**config.mk**
```make
export PLATFORM = asap7
export DESIGN_NAME = multiword_adder
export DESIGN_NICKNAME = d
export VERILOG_FILES = /design/src/rtl/multiword_adder.sv
export SDC_FILE = /design/constraint.sdc
export NUM_CORES = 1
export LEC_CHECK = 0
export BUFFER_PORTS_ARGS = -buffer_cell BUFx2_ASAP7_75t_R
export CAP_MARGIN = 15
export CORE_MARGIN = 2
export CORE_UTILIZATION = 50
export CORNER = TC
export CTS_BUF_LIST = BUFx16f_ASAP7_75t_R
export DETAILED_ROUTE_END_ITERATION = 7
export HOLD_SLACK_MARGIN = 10.0
export PLACE_DENSITY = 0.81
export SLEW_MARGIN = 20
export SYNTH_ARGS = -nofsm -noshare
export SYNTH_HDL_FRONTEND = slang
export SYNTH_SLANG_ARGS = --single-unit
```
**constraint.sdc**
```tcl
# times in ps, capacitances in fF
create_clock -name clk -period 512 [get_ports clk]
set_clock_uncertainty 10 [all_clocks]
set_input_delay 51.2 -clock clk [delete_from_list [all_inputs] [get_ports clk]]
set_output_delay 51.2 -clock clk [all_outputs]
set_load 1 [all_outputs]
```
**src/rtl/multiword_adder.sv**
```systemverilog
// Streaming multi-beat adder/subtractor: one WIDTH-bit slice per beat, least-significant
// word first, carry/borrow held between beats, single registered output stage.
module multiword_adder #(
  parameter int WIDTH = 8
) (
  input  logic             clk,
  input  logic             rst_n,
  input  logic             in_valid,
  output logic             in_ready,
  input  logic             in_first,
  input  logic             in_last,
  input  logic             sub,
  input  logic [WIDTH-1:0] a,
  input  logic [WIDTH-1:0] b,
  output logic             out_valid,
  input  logic             out_ready,
  output logic [WIDTH-1:0] sum,
  output logic             out_last,
  output logic             cout,
  output logic             ovf,
  output logic             err
);

  typedef enum logic [0:0] {IDLE = 1'b0, BUSY = 1'b1} state_t;

  state_t           state_q, state_d;
  logic             carry_q, carry_d;
  logic             mode_q, mode_d;
  logic             valid_q, valid_d;
  logic [WIDTH-1:0] sum_q, sum_d;
  logic             last_q, last_d;
  logic             cout_q, cout_d;
  logic             ovf_q, ovf_d;
  logic             err_q, err_d;

  logic             accept_s, start_s, cont_s;
  logic             mode_eff_s, cin_s;
  logic [WIDTH-1:0] b_eff_s;
  logic [WIDTH:0]   full_s;
  logic [WIDTH-1:0] low_s;
  logic             ovf_s;

  assign in_ready  = !valid_q || out_ready;
  assign out_valid = valid_q;
  assign sum       = sum_q;
  assign out_last  = last_q;
  assign cout      = cout_q;
  assign ovf       = ovf_q;
  assign err       = err_q;

  // Beat arithmetic: a first beat (also when it aborts a running operand) seeds carry with sub.
  always_comb begin
    accept_s   = in_valid && in_ready;
    start_s    = accept_s && in_first;
    cont_s     = accept_s && !in_first && (state_q == BUSY);
    mode_eff_s = start_s ? sub : mode_q;
    cin_s      = start_s ? sub : carry_q;
    b_eff_s    = mode_eff_s ? ~b : b;
    full_s     = {1'b0, a} + {1'b0, b_eff_s} + {{WIDTH{1'b0}}, cin_s};
    // low_s[WIDTH-1] is the carry into the MSB position
    low_s      = {1'b0, a[WIDTH-2:0]} + {1'b0, b_eff_s[WIDTH-2:0]} + {{(WIDTH-1){1'b0}}, cin_s};
    ovf_s      = low_s[WIDTH-1] ^ full_s[WIDTH];
  end

  // Next-state, carry/mode and output-register update.
  always_comb begin
    state_d = state_q;
    carry_d = carry_q;
    mode_d  = mode_q;
    valid_d = valid_q;
    sum_d   = sum_q;
    last_d  = last_q;
    cout_d  = cout_q;
    ovf_d   = ovf_q;
    err_d   = accept_s && (((state_q == IDLE) && !in_first) || ((state_q == BUSY) && in_first));

    if (start_s || cont_s) begin
      state_d = in_last ? IDLE : BUSY;
      carry_d = full_s[WIDTH];
      mode_d  = mode_eff_s;
      valid_d = 1'b1;
      sum_d   = full_s[WIDTH-1:0];
      last_d  = in_last;
      cout_d  = in_last ? full_s[WIDTH] : 1'b0;
      ovf_d   = in_last ? ovf_s : 1'b0;
    end else if (out_ready) begin
      valid_d = 1'b0;
    end else begin
      valid_d = valid_q;
    end
  end

  // State and output registers.
  always_ff @(posedge clk or negedge rst_n) begin
    if (!rst_n) begin
      state_q <= IDLE;
      carry_q <= 1'b0;
      mode_q  <= 1'b0;
      valid_q <= 1'b0;
      sum_q   <= {WIDTH{1'b0}};
      last_q  <= 1'b0;
      cout_q  <= 1'b0;
      ovf_q   <= 1'b0;
      err_q   <= 1'b0;
    end else begin
      state_q <= state_d;
      carry_q <= carry_d;
      mode_q  <= mode_d;
      valid_q <= valid_d;
      sum_q   <= sum_d;
      last_q  <= last_d;
      cout_q  <= cout_d;
      ovf_q   <= ovf_d;
      err_q   <= err_d;
    end
  end

endmodule

```
# [Word-level counts from Yosys, hierarchy flattened]
# Cells that the tools add are included.
[word_totals] ff_bits=16 latch_bits=0 ramBits=0 mem_bits_ro=0 out_inout_bits=14 n_memories=0
[op_classes] add_sub_neg=4 mul=0 div=0 magnitude_cmp=0 eq_ne=0 shifts=0 n_mux=8 bitwise_logic=3 n_reduce_logical=13
[ops] cell="adder 8 x 8 -> 9 bit" n=1
[ops] cell="adder 9 x 1 -> 9 bit" n=1
[ops] cell="adder 7 x 7 -> 8 bit" n=1
[ops] cell="adder 8 x 1 -> 8 bit" n=1
[ops] cell="2-to-1 mux 8 bit" n=1
[ops] cell="inverter 8 bit" n=1
[ops] cell="logical AND 1 bit" n=7
[ops] cell="2-to-1 mux 1 bit" n=7
[ops] cell="logical OR 1 bit" n=3
[ops] cell="logical NOT 1 bit" n=2
[ops] cell="nonzero test 2 bit" n=1
[ops] cell="inverter 1 bit" n=1
[ops] cell="bitwise XOR 1 bit" n=1

# [Logic depth before layout (Yosys ltp)]
# Gate-level depths: netlist (run 1).
[logic_depth] word_depth=10 depth_mapped=18 mapped_depth_nobuf=17

# [Worst setup path before layout (run 1)]
# OpenSTA, ideal clock, no wires.
[synth_path] path_kind="reg-to-reg" startpoint="register valid_q, in the netlist out_valid" endpoint="register ovf_q, in the netlist ovf" setup_ps=8.4 arrival_ps=560.5 setup_slack_ps=-66.9 path_stages_with_launch=19 cell_sequence="DFFASRHQNx1 > OA211x2 > BUFx6f > NAND2x1 > AND2x4 > INVx4 > XNOR2x2 > FAx1 > INVx1 > FAx1 > FAx1 > INVx1 > OAI21x1 > OA211x2 > OR4x1 > OA211x2 > AO211x2 > XNOR2x1 > AO22x2"
[synth_between] elab_chain_len=10 elab_cells_between_ends=16 cone_classes="4 x add/sub; 4 x mux; 1 x bitwise; 7 x reduce/logical"
[synth_lines] element="start, declared" line="29" text="logic valid_q, valid_d;"
[synth_lines] element="start signal, assigned" line="109" text="valid_q <= valid_d;"
[synth_lines] element="logical NOT 1 bit *" line="43" text="assign in_ready = !valid_q || out_ready;"
[synth_lines] element="logical OR 1 bit *" line="43"
[synth_lines] element="logical AND 1 bit *" line="53" text="accept_s = in_valid && in_ready;"
[synth_lines] element="logical AND 1 bit" line="54" text="start_s = accept_s && in_first;"
[synth_lines] element="2-to-1 mux 1 bit" line="56" text="mode_eff_s = start_s ? sub : mode_q;"
[synth_lines] element="2-to-1 mux 8 bit" line="58" text="b_eff_s = mode_eff_s ? ~b : b;"
[synth_lines] element="adder 8 x 8 -> 9 bit or adder 7 x 7 -> 8 bit (tied branches)" line="59, 61"
[synth_lines] element="adder 9 x 1 -> 9 bit or adder 8 x 1 -> 8 bit (tied branches)" line="59, 61"
[synth_lines] element="bitwise XOR 1 bit" line="62" text="ovf_s = low_s[WIDTH-1] ^ full_s[WIDTH];"
[synth_lines] element="2-to-1 mux 1 bit" line="85" text="ovf_d = in_last ? ovf_s : 1'b0;"
[synth_lines] element="end signal, assigned" line="113" text="ovf_q <= ovf_d;"
[synth_lines] element="end, declared" line="33" text="logic ovf_q, ovf_d;"
# Every way passes the cells marked *; elsewhere a longest branch is shown, timed or not.
# A chain may end at the register's enable or synchronous reset.

# [Worst setup path after layout (run 1)]
# Same ends and word-level chain as after synthesis.

==> impl_metrics.ini, run 1 <==
[run_status]
status = finished with violations
failed_checks = negative setup slack

[power]
power_density_nw_per_um2 = 8190
p_leak_uw = 0.0200
power.total_uw = 230
irDropWorstVdd_uv = 2810

[floorplanning]
start_util_pct = 53.3
io_pins = 37
die_height_um = 10.5
core_area_um2 = 40.2
rows = 23
die_w_um = 10.5
fp.dieArea_um2 = 111

[critical_path]
critPathTopFamily = compound AO/OA/AOI/OAI gates
path_buf_inv = 3
ff2ff_path_depth = 17
slowest_stage = DFFASRHQNx1
cp_slowest_stage_delay_ps = 61
cp.depth = 17
cp_data_required_time_ps = 531
critPathCaptureType = flip-flop
cp_max_fo = 3
crit_chain = OA211x2, OR2x2, AND2x4, INVx4, XNOR2x2, FAx1, INVx1, FAx1, FAx1, INVx1, OAI21x1, OA211x2, OR4x1, OA211x2, AO211x2, XNOR2x1, AO22x2
worstSetupPathType = reg -> reg
worstPathArrival_ps = 555
start_kind = flip-flop

[timing]
hold_viol_final = 0
setup_tns_ps = -62.4
timing.final.ws_setup_ps = -24.5
worstMarginPinSlew_ps = 99.9
hold_slack_ps = 13.3
period_needed_ps = 536
slew_headroom_pct = 68.8
slew_viol_final = 0
grt_setup_unrepaired = true
fmax_mhz = 1860
setup_violations = 3
period_share_pct = 105

[route]
drc = 0
wire_per_inst_um = 1.55
antenna_left = 0
vias = 1676
vias_per_cell = 5.92
wl_um = 440
first_pass_iters = 2
drtIter0Drc = 34

[global_routing]
grt_pass1_wl_um = 714
grt-busiest-layer = M3
track_usage_pct = 4.77
grtUsagem3_pct = 10.1
grt_overflow_total = 0
grt_max_degree = 17
m4_usage_pct = 0.906
use_m2_pct = 10.0
grt_pass1_vias = 1577

[worst_hold_path]
hp-class = in -> async

[synth]
synth-async-reset-ratio_pct = 100
ys_top_cells_by_count = 30 x INVx1, 16 x DFFASRHQNx1, 12 x AO21x1
yosysWarnings = 1
yosysTopAreaCellShare_pct = 28.3
synth_most_common_cell = INVx1
postSynthCellCount = 172
syn_area_um2 = 21.4
synth-simple-area-share_pct = 21.9
synthAdderAreaFrac_pct = 3.47
synth_comb_area_leader = compound AO/OA/AOI/OAI gates
synth_ff_type = DFFASRHQNx1
yosys-top-cells-area = DFFASRHQNx1 28%, XNOR2x2 8.2%, INVx1 6.1%
yosysSeqAreaShare_pct = 28.3
synth_seq_cells = 16
synth_compound_area_share_pct = 24.0
synth-xor-area-share_pct = 12.9
synth_top_area_cell = DFFASRHQNx1
syn_avg_cell_area_um2 = 0.125
yosys.cell_types.count = 34

[job]
max-cap-violations = 0

[layout]
final_cells = 283
area.growth.synth_to_final_pct = 30.8
multi_input_area_um2 = 13.4
utilization_pct = 69.7
seqCellArea_um2 = 6.07
fillers = 213
antenna_cells = 0
drive_above_1_share_pct = 47.3
fin_nets = 264

[clock_tree]
clock-root-buffer = BUFx16f
cts_resized = 0
cts_tree = done
cts-buffers-inserted = 3
clk_pin_slew_worst_paths_ps = 9
cts.path.max_buffers = 2
clkLatencyLatePin_ps = 36
htree_levels = 1
cts_sinks = 16

[placed_design]
place_inst = 277
port_buffers = 36
dp_hpwl_um = 376
gp_congestion = 0.502
[routing by layer]
layer	routed length, um	share of wire (%)
M3	217	49
M2	164	37
M4	40	9.1
M7	0	0
M5	18	4.1
M6	0	0
[state kept, by name (all words and copies together), names as in the netlist]
register / flops
mode_q: 1
ovf: 1
carry_q: 1
state_q: 1
err: 1
cout: 1
out_valid: 1
sum: 8
out_last: 1
[metrics by stage]
stage	setup slack [ps]	area (um2)
after global placement	-35.1	26.9
after CTS	-25.9	28.0
final	-24.5	28.1
after floorplan	-48.6	22.2
after global routing	-38.0	28.1
after detailed placement	-42.1	26.9
[path summary, 6_finish.rpt]
| check | startpoint | endpoint | slack, ps |
|---|---|---|---|
| setup / recovery | out_valid$_DFFE_PN0P_ | ovf$_DFFE_PN0P_ | -24 |
| max in group asynchronous | rst_n | sum[3]$_DFFE_PN0P_ | 464 |
| hold / removal | rst_n | sum[6]$_DFFE_PN0P_ | 13 |
| setup reg to reg | out_valid$_DFFE_PN0P_ | ovf$_DFFE_PN0P_ | -24 |
| min in group clk | in_valid | err$_DFF_PN0_ | 25 |
| hold reg to reg | sum[4]$_DFFE_PN0P_ | sum[4]$_DFFE_PN0P_ | 50 |
[cell families (layout without fill, tap and decap cells)]
group / Yosys count / count (layout)
buf+inv: 38 / 88
fa+ha+maj: 4 / 4
other cells: 1 / 16
flops: 16 / 16
xor+xnor: 17 / 17
compound gates: 45 / 45
simple gates: 51 / 51
[where the power goes]
part           leakage (uW)  switching (uW)  internal [uW]
sequential          0.00275            6.00           51.5
combinational        0.0157            50.6           65.1
clock               0.00159            15.4           41.0
[cell type report]
class                   count  area share (%)
repair buffers             53            14.7
well taps                  46            4.78
flip-flops and latches     16            21.6
clock inverters             1           0.208
tie cells                  16            2.49
clock buffers               3            3.43
inverters                  31            4.99
multi-input cells         117            47.8
[cells in the final DEF, fill, tap and decap left out, types with 7 or more instances in the layout]
master	netlist	routed
AND2x2	8	8
AND3x1	7	7
AO21x1	12	12
BUFx2	6	36
BUFx3	0	17
DFFASRHQNx1	16	16
INVx1	30	30
NAND2x1	11	10
OA211x2	8	8
OA21x2	9	9
TIEHIx1	1	16
XNOR2x2	11	11
[timing repair]
| item | 4_1_cts | 5_1_grt |
|---|---|---|
| endpoints found under the setup margin | 3 | 3 |
| setup buffers | 1 | 1 |
| hold buffers | 0 | 0 |
| pin swaps | 9 | 6 |
| cloned | 0 | 0 |
No activity file was read; power rests on OpenSTA's default activity.
==> inputs of run 2 (changes only) <==
Settings changed: PLACE_DENSITY 0.81 to 0.78.
Clock period 512 ps to 650 ps, I/O delays scaled along.
==> run 2 against run 1 <==
- the flow now finishes without violations
- die area did not move
- critical path depth did not move
- global-route usage barely moved
- register-to-register slack improved by 79 ps
- worst setup slack improved by 79 ps
- sequential share of layout area rose by 1.1 points
- clock-buffer cell count did not move
- cell area fell by 4.9%
- flip-flop and latch count did not move
==> impl_metrics.ini, run 2 (synthesis results as in run 1) <==
[layout]
antenna_cells = 0
area.growth.synth_to_final_pct = 24.4
drive_above_1_share_pct = 43.2
layout_commonest_cell = BUFx2
final_cell_mix = 36 x BUFx2, 30 x INVx1, 16 x DFFASRHQNx1, 16 x TIEHIx1, 12 x AO21x1
fin_nets = 249
utilization_pct = 66.3
largest_reg_flops = 8

[route]
wl_m2_um = 163
wl_um = 425
m3_wirelength_um = 194
drtIter0Drc = 42
wire_per_inst_um = 1.59
wl_m4_um = 44
antenna_left = 0
vias = 1613
first_pass_iters = 3
drc = 0
vias_per_cell = 6.02

[power]
irDropWorstVdd_uv = 2200
p_int_uw = 119
p_comb_share_pct = 48.1
p_leak_uw = 0.0183
pwr-share-seq_pct = 26.5
switchingPower_uw = 54.3
power_density_nw_per_um2 = 6480
pwr-share-clk_pct = 25.4
swShare_pct = 31.4

[critical_path]
critPathCaptureType = flip-flop
worstPathArrival_ps = 602
start_kind = flip-flop
cp_max_fo = 7
cp_data_required_time_ps = 657
path_buf_inv = 3
worstSetupPathType = reg -> reg
slowest_stage = DFFASRHQNx1
cp_slowest_stage_delay_ps = 65
critPathTopFamily = compound AO/OA/AOI/OAI gates
crit_chain = OA211x2, OR2x2, AND2x4, INVx4, XNOR2x2, FAx1, INVx1, FAx1, FAx1, INVx1, OAI21x1, OA211x2, OR4x1, OA211x2, AO211x2, XNOR2x1, AO22x2

[floorplanning]
start_util_pct = 53.3
fp.dieArea_um2 = 111
die_w_um = 10.5
core_area_um2 = 40.2
rows = 23
die_height_um = 10.5
io_pins = 37

[job]
max-cap-violations = 0

[global_routing]
track_usage_pct = 4.74
grt_overflow_total = 0
grt_max_degree = 17
grt_pass1_vias = 1507
grt_pass1_wl_um = 701

[timing]
worstMarginPinSlew_ps = 98.0
slew_viol_final = 0
period_share_pct = 91.6
hold_viol_final = 0
slew_headroom_pct = 69.4
period_needed_ps = 595
grt_setup_unrepaired = false
setup_violations = 0
setup_tns_ps = 0
fmax_mhz = 1680

[placed_design]
dp_hpwl_um = 369
gp_congestion = 0.491
port_buffers = 36

[worst_hold_path]
hp-class = in -> async

[clock_tree]
holdBufCountCts = 0
clk_pin_slew_worst_paths_ps = 9
clock-root-buffer = BUFx16f
cts-buffers-inserted = 3
cts_resized = 0
cts_sinks = 16
clkLatencyLatePin_ps = 35
cts_tree = done
cts_setup_buffers = 0
cts.path.max_buffers = 2
htree_levels = 1

[run_status]
status = completed
[run 2: cell types whose count changed in the layout (fill, tap and decap cells not counted)]
cell     delta
BUFx3      -15
NAND2x1     +1
NAND2x2     -1
[run 2: area by class of cell]
class	instances	area, um2
well taps	46	1.34
repair buffers	38	2.80
flip-flops and latches	16	6.07
clock inverters	1	0.0583
multi-input cells	117	13.4
tie cells	16	0.700
inverters	31	1.40
clock buffers	3	0.962
fillers	225	13.6
[run 2: final timing paths]
path	start	endpoint	slack (ps)	depth (start not counted)
worst max-delay path	out_valid$_DFFE_PN0P_	ovf$_DFFE_PN0P_	55	17
min in group clk	in_valid	err$_DFF_PN0_	40	2
worst min register to register	sum[4]$_DFFE_PN0P_	sum[4]$_DFFE_PN0P_	48	1
max in group asynchronous	rst_n	state_q$_DFFE_PN0P_	587	1
worst min-delay path	rst_n	carry_q$_DFFE_PN0P_	27	1
worst max register to register	out_valid$_DFFE_PN0P_	ovf$_DFFE_PN0P_	55	17
[run 2: through the flow]
stage	hold slack [ps]	area, um2	instances	power (uW)	setup WS, ps
floorplan	33.8	22.1	187	111	65.7
global placement	47.4	25.7	264	129	35.3
detailed placement	47.5	25.7	264	130	27.5
CTS	27.4	26.7	268	174	53.2
global route	28.2	26.7	268	180	33.9
finish	27.0	26.7	268	173	54.9
[run 2: worst register-to-register path, delay by kind of cell, from the launching register on]
family          cells  stage delay [ps]
compound gates      6              182
xor+xnor            2               53
fa+ha+maj           3              108
buf+inv             3               59
flops               1               65
simple gates        3               99
[run 2: metal layers]
metal / vias to the layer above / part of all wire (%) / global-route usage, %
M6: 0 / 0 / 0
M5: 0 / 5.4 / 2.20
M7: - / 0 / 0
M3: 109 / 46 / 8.95
M4: 20 / 10 / 1.27
M1: 644 / - / -
M2: 840 / 38 / 10.6
[run 2: power groups by stage]
stage | Combinational, uW | Sequential (uW) | Clock (uW)
after detailed placement | 84.1 | 46.2 | 0
after floorplan | 65.9 | 45.4 | 0
after CTS | 84.3 | 45.9 | 44.3
after global placement | 83.4 | 46.1 | 0
final | 83.1 | 45.8 | 44.0
after global routing | 88.1 | 46.4 | 45.4
==> inputs of run 3 (changes only) <==
Settings changed: ABC_AREA from default to 1, PLACE_DENSITY 0.78 to 0.79.
==> run 3 against run 2 <==
- final cell count decreased by 5.6%
- clock power decreased by 2%
- worst setup slack improved by 74 ps
==> impl_metrics.ini, run 3 <==
[timing]
setup_tns_ps = 0
setup_violations = 0
fmax_mhz = 1920
period_needed_ps = 521
worstMarginPinSlew_ps = 126
slew_headroom_pct = 60.7
slew_viol_final = 0
period_share_pct = 80.2
hold_viol_final = 0
grt_setup_unrepaired = false
hold_slack_ps = 27.4

[layout]
layout_commonest_cell = BUFx2
final_cell_mix = 36 x BUFx2, 34 x INVx1, 20 x NOR2x1
drive_above_1_share_pct = 28.7
fillers = 205
fin_nets = 237
antenna_cells = 0
largest_reg_flops = 8
area.growth.synth_to_final_pct = 27.3

[critical_path]
rr_startpoint = out_valid$_DFFE_PN0P_
r2r_end = sum[7]$_DFFE_PN0P_
cp_data_required_time_ps = 653
start_kind = flip-flop
worstPathArrival_ps = 524
worstSetupPathType = reg -> reg
critPathCaptureType = flip-flop
r2r_slack_ps = 129
ff2ff_path_depth = 15
cp_max_fo = 7
crit_path_start = out_valid$_DFFE_PN0P_

[worst_hold_path]
hp-class = in -> async

[power]
p_leak_uw = 0.0159
power.total_uw = 173
power_density_nw_per_um2 = 6880
irDropWorstVdd_uv = 1970

[synth]
yosysTopAreaCellShare_pct = 30.7
synth_compound_area_share_pct = 22.6
synth-async-reset-ratio_pct = 100
yosys.cell_types.count = 26
synth_ff_type = DFFASRHQNx1
synth-simple-area-share_pct = 26.9
syn_avg_cell_area_um2 = 0.126
synthAdderAreaFrac_pct = 3.10
postSynthCellCount = 157
synth_comb_area_leader = simple AND/OR/NAND/NOR gates
ys_top_cells_by_count = 34 x INVx1, 20 x NOR2x1, 16 x DFFASRHQNx1
synth_top_area_cell = DFFASRHQNx1
synth_seq_cells = 16
yosysWarnings = 1
synth_most_common_cell = INVx1
synth-xor-area-share_pct = 7.61
yosys-top-cells-area = DFFASRHQNx1 31%, NOR2x1 8.9%, OAI21x1 8.9%
syn_area_um2 = 19.7
yosysSeqAreaShare_pct = 30.7

[clock_tree]
clkLatencyLatePin_ps = 36
holdBufCountCts = 0
clk_pin_slew_worst_paths_ps = 9
clock-root-buffer = BUFx16f
cts-buffers-inserted = 3
cts_resized = 0
htree_levels = 1
cts_setup_buffers = 0
cts.path.max_buffers = 2
cts_tree = done
cts_sinks = 16

[floorplanning]
fp.dieArea_um2 = 106
core_area_um2 = 36.9
die_height_um = 10.3
start_util_pct = 53.5
rows = 22
die_w_um = 10.3
io_pins = 37

[route]
first_pass_iters = 2
antenna_left = 0
vias_per_cell = 5.55
wire_per_inst_um = 1.55
m3_wirelength_um = 203
drtIter0Drc = 3
wl_m2_um = 134
drc = 0
wl_m4_um = 35
vias = 1404
wl_um = 393

[job]
max-cap-violations = 0

[placed_design]
gp_congestion = 0.491
port_buffers = 36
dp_hpwl_um = 348

[run_status]
status = completed

[global_routing]
grt_max_degree = 17
grt_pass1_wl_um = 663
track_usage_pct = 4.67
grt_pass1_vias = 1424
grt_overflow_total = 0
==> run 3: cell count changes in the layout (fill, tap and decap cells not counted), moves of 4 or more <==
cell     delta
AND2x2      -5
AND3x1      -6
AOI21x1    +10
INVx1       +4
NAND2x2     +4
NOR2x1     +15
NOR3x1      +4
OA211x2     -7
OA21x2      -6
OAI21x1    +10
OR3x1       -5
OR4x1       -4
XNOR2x2     -9
==> run 3: layout make-up <==
class | instances | area [um2] | share of cell area, %
sequential | 16 | 6.07 | 24.2
tap | 44 | 1.28 | 5.11
timing repair buffer | 36 | 2.62 | 10.5
tie | 16 | 0.700 | 2.79
inverter | 35 | 1.59 | 6.33
clock buffer | 3 | 0.962 | 3.83
multi-input combinational | 103 | 11.9 | 47.3
==> run 3: layer usage <==
metal / global-route usage (%) / vias up / share of wire, %
M7: 0 / - / 0
M6: 0 / 0 / 0
M1: - / 561 / -
M5: 2.21 / 0 / 5.1
M4: 1.63 / 20 / 8.9
M3: 9.91 / 68 / 52
M2: 8.90 / 755 / 34
==> run 3: cell families after synthesis <==
group / after synthesis
XOR/XNOR: 9
AND/OR/NAND/NOR: 50
buffers and inverters: 37
adder cells (fa/ha/maj): 3
AO/OA/AOI/OAI: 41
flip-flops: 16
other: 1
==> run 3: how the worst max path moves through the flow <==
| stage | to | slack, ps | cells after the start |
|---|---|---|---|
| final | sum[7]$_DFFE_PN0P_ | 129 | 15 |
| after floorplan | sum[7]$_DFFE_PN0P_ | 158 | 15 |
| after detailed placement | sum[7]$_DFFE_PN0P_ | 120 | 16 |
| after CTS | sum[7]$_DFFE_PN0P_ | 126 | 15 |
| after global routing | sum[7]$_DFFE_PN0P_ | 109 | 15 |
| after global placement | sum[7]$_DFFE_PN0P_ | 132 | 16 |
==> run 3: metrics by stage <==
step	utilization [%]	instances	instance area [um2]	setup WS, ps
6_report	68.1	253	25.1	129
5_1_grt	68.1	253	25.1	109
4_1_cts	68.1	253	25.1	126
3_5_place_dp	65.5	250	24.1	120
3_3_place_gp	65.5	250	24.1	132
2_1_floorplan	-	172	20.4	158
==> run 3: power breakdown <==
group	switching (uW)	total [uW]	internal, uW
logic	44.5	82.4	37.9
registers	5.80	47.2	41.3
clock network	11.3	43.2	31.9
==> run 3: worst max-delay path, stage by stage (launching register included) <==
cell	delay, ps
DFFASRHQNx1	68
OAI21x1	36
OAI21x1	44
INVx5	27
NOR2x2	28
XOR2x2	41
FAx1	24
INVx1	18
FAx1	43
FAx1	32
INVx1	22
NAND3x1	16
OAI21x1	21
AOI21x1	20
XOR2x1	30
OAI21x1	13
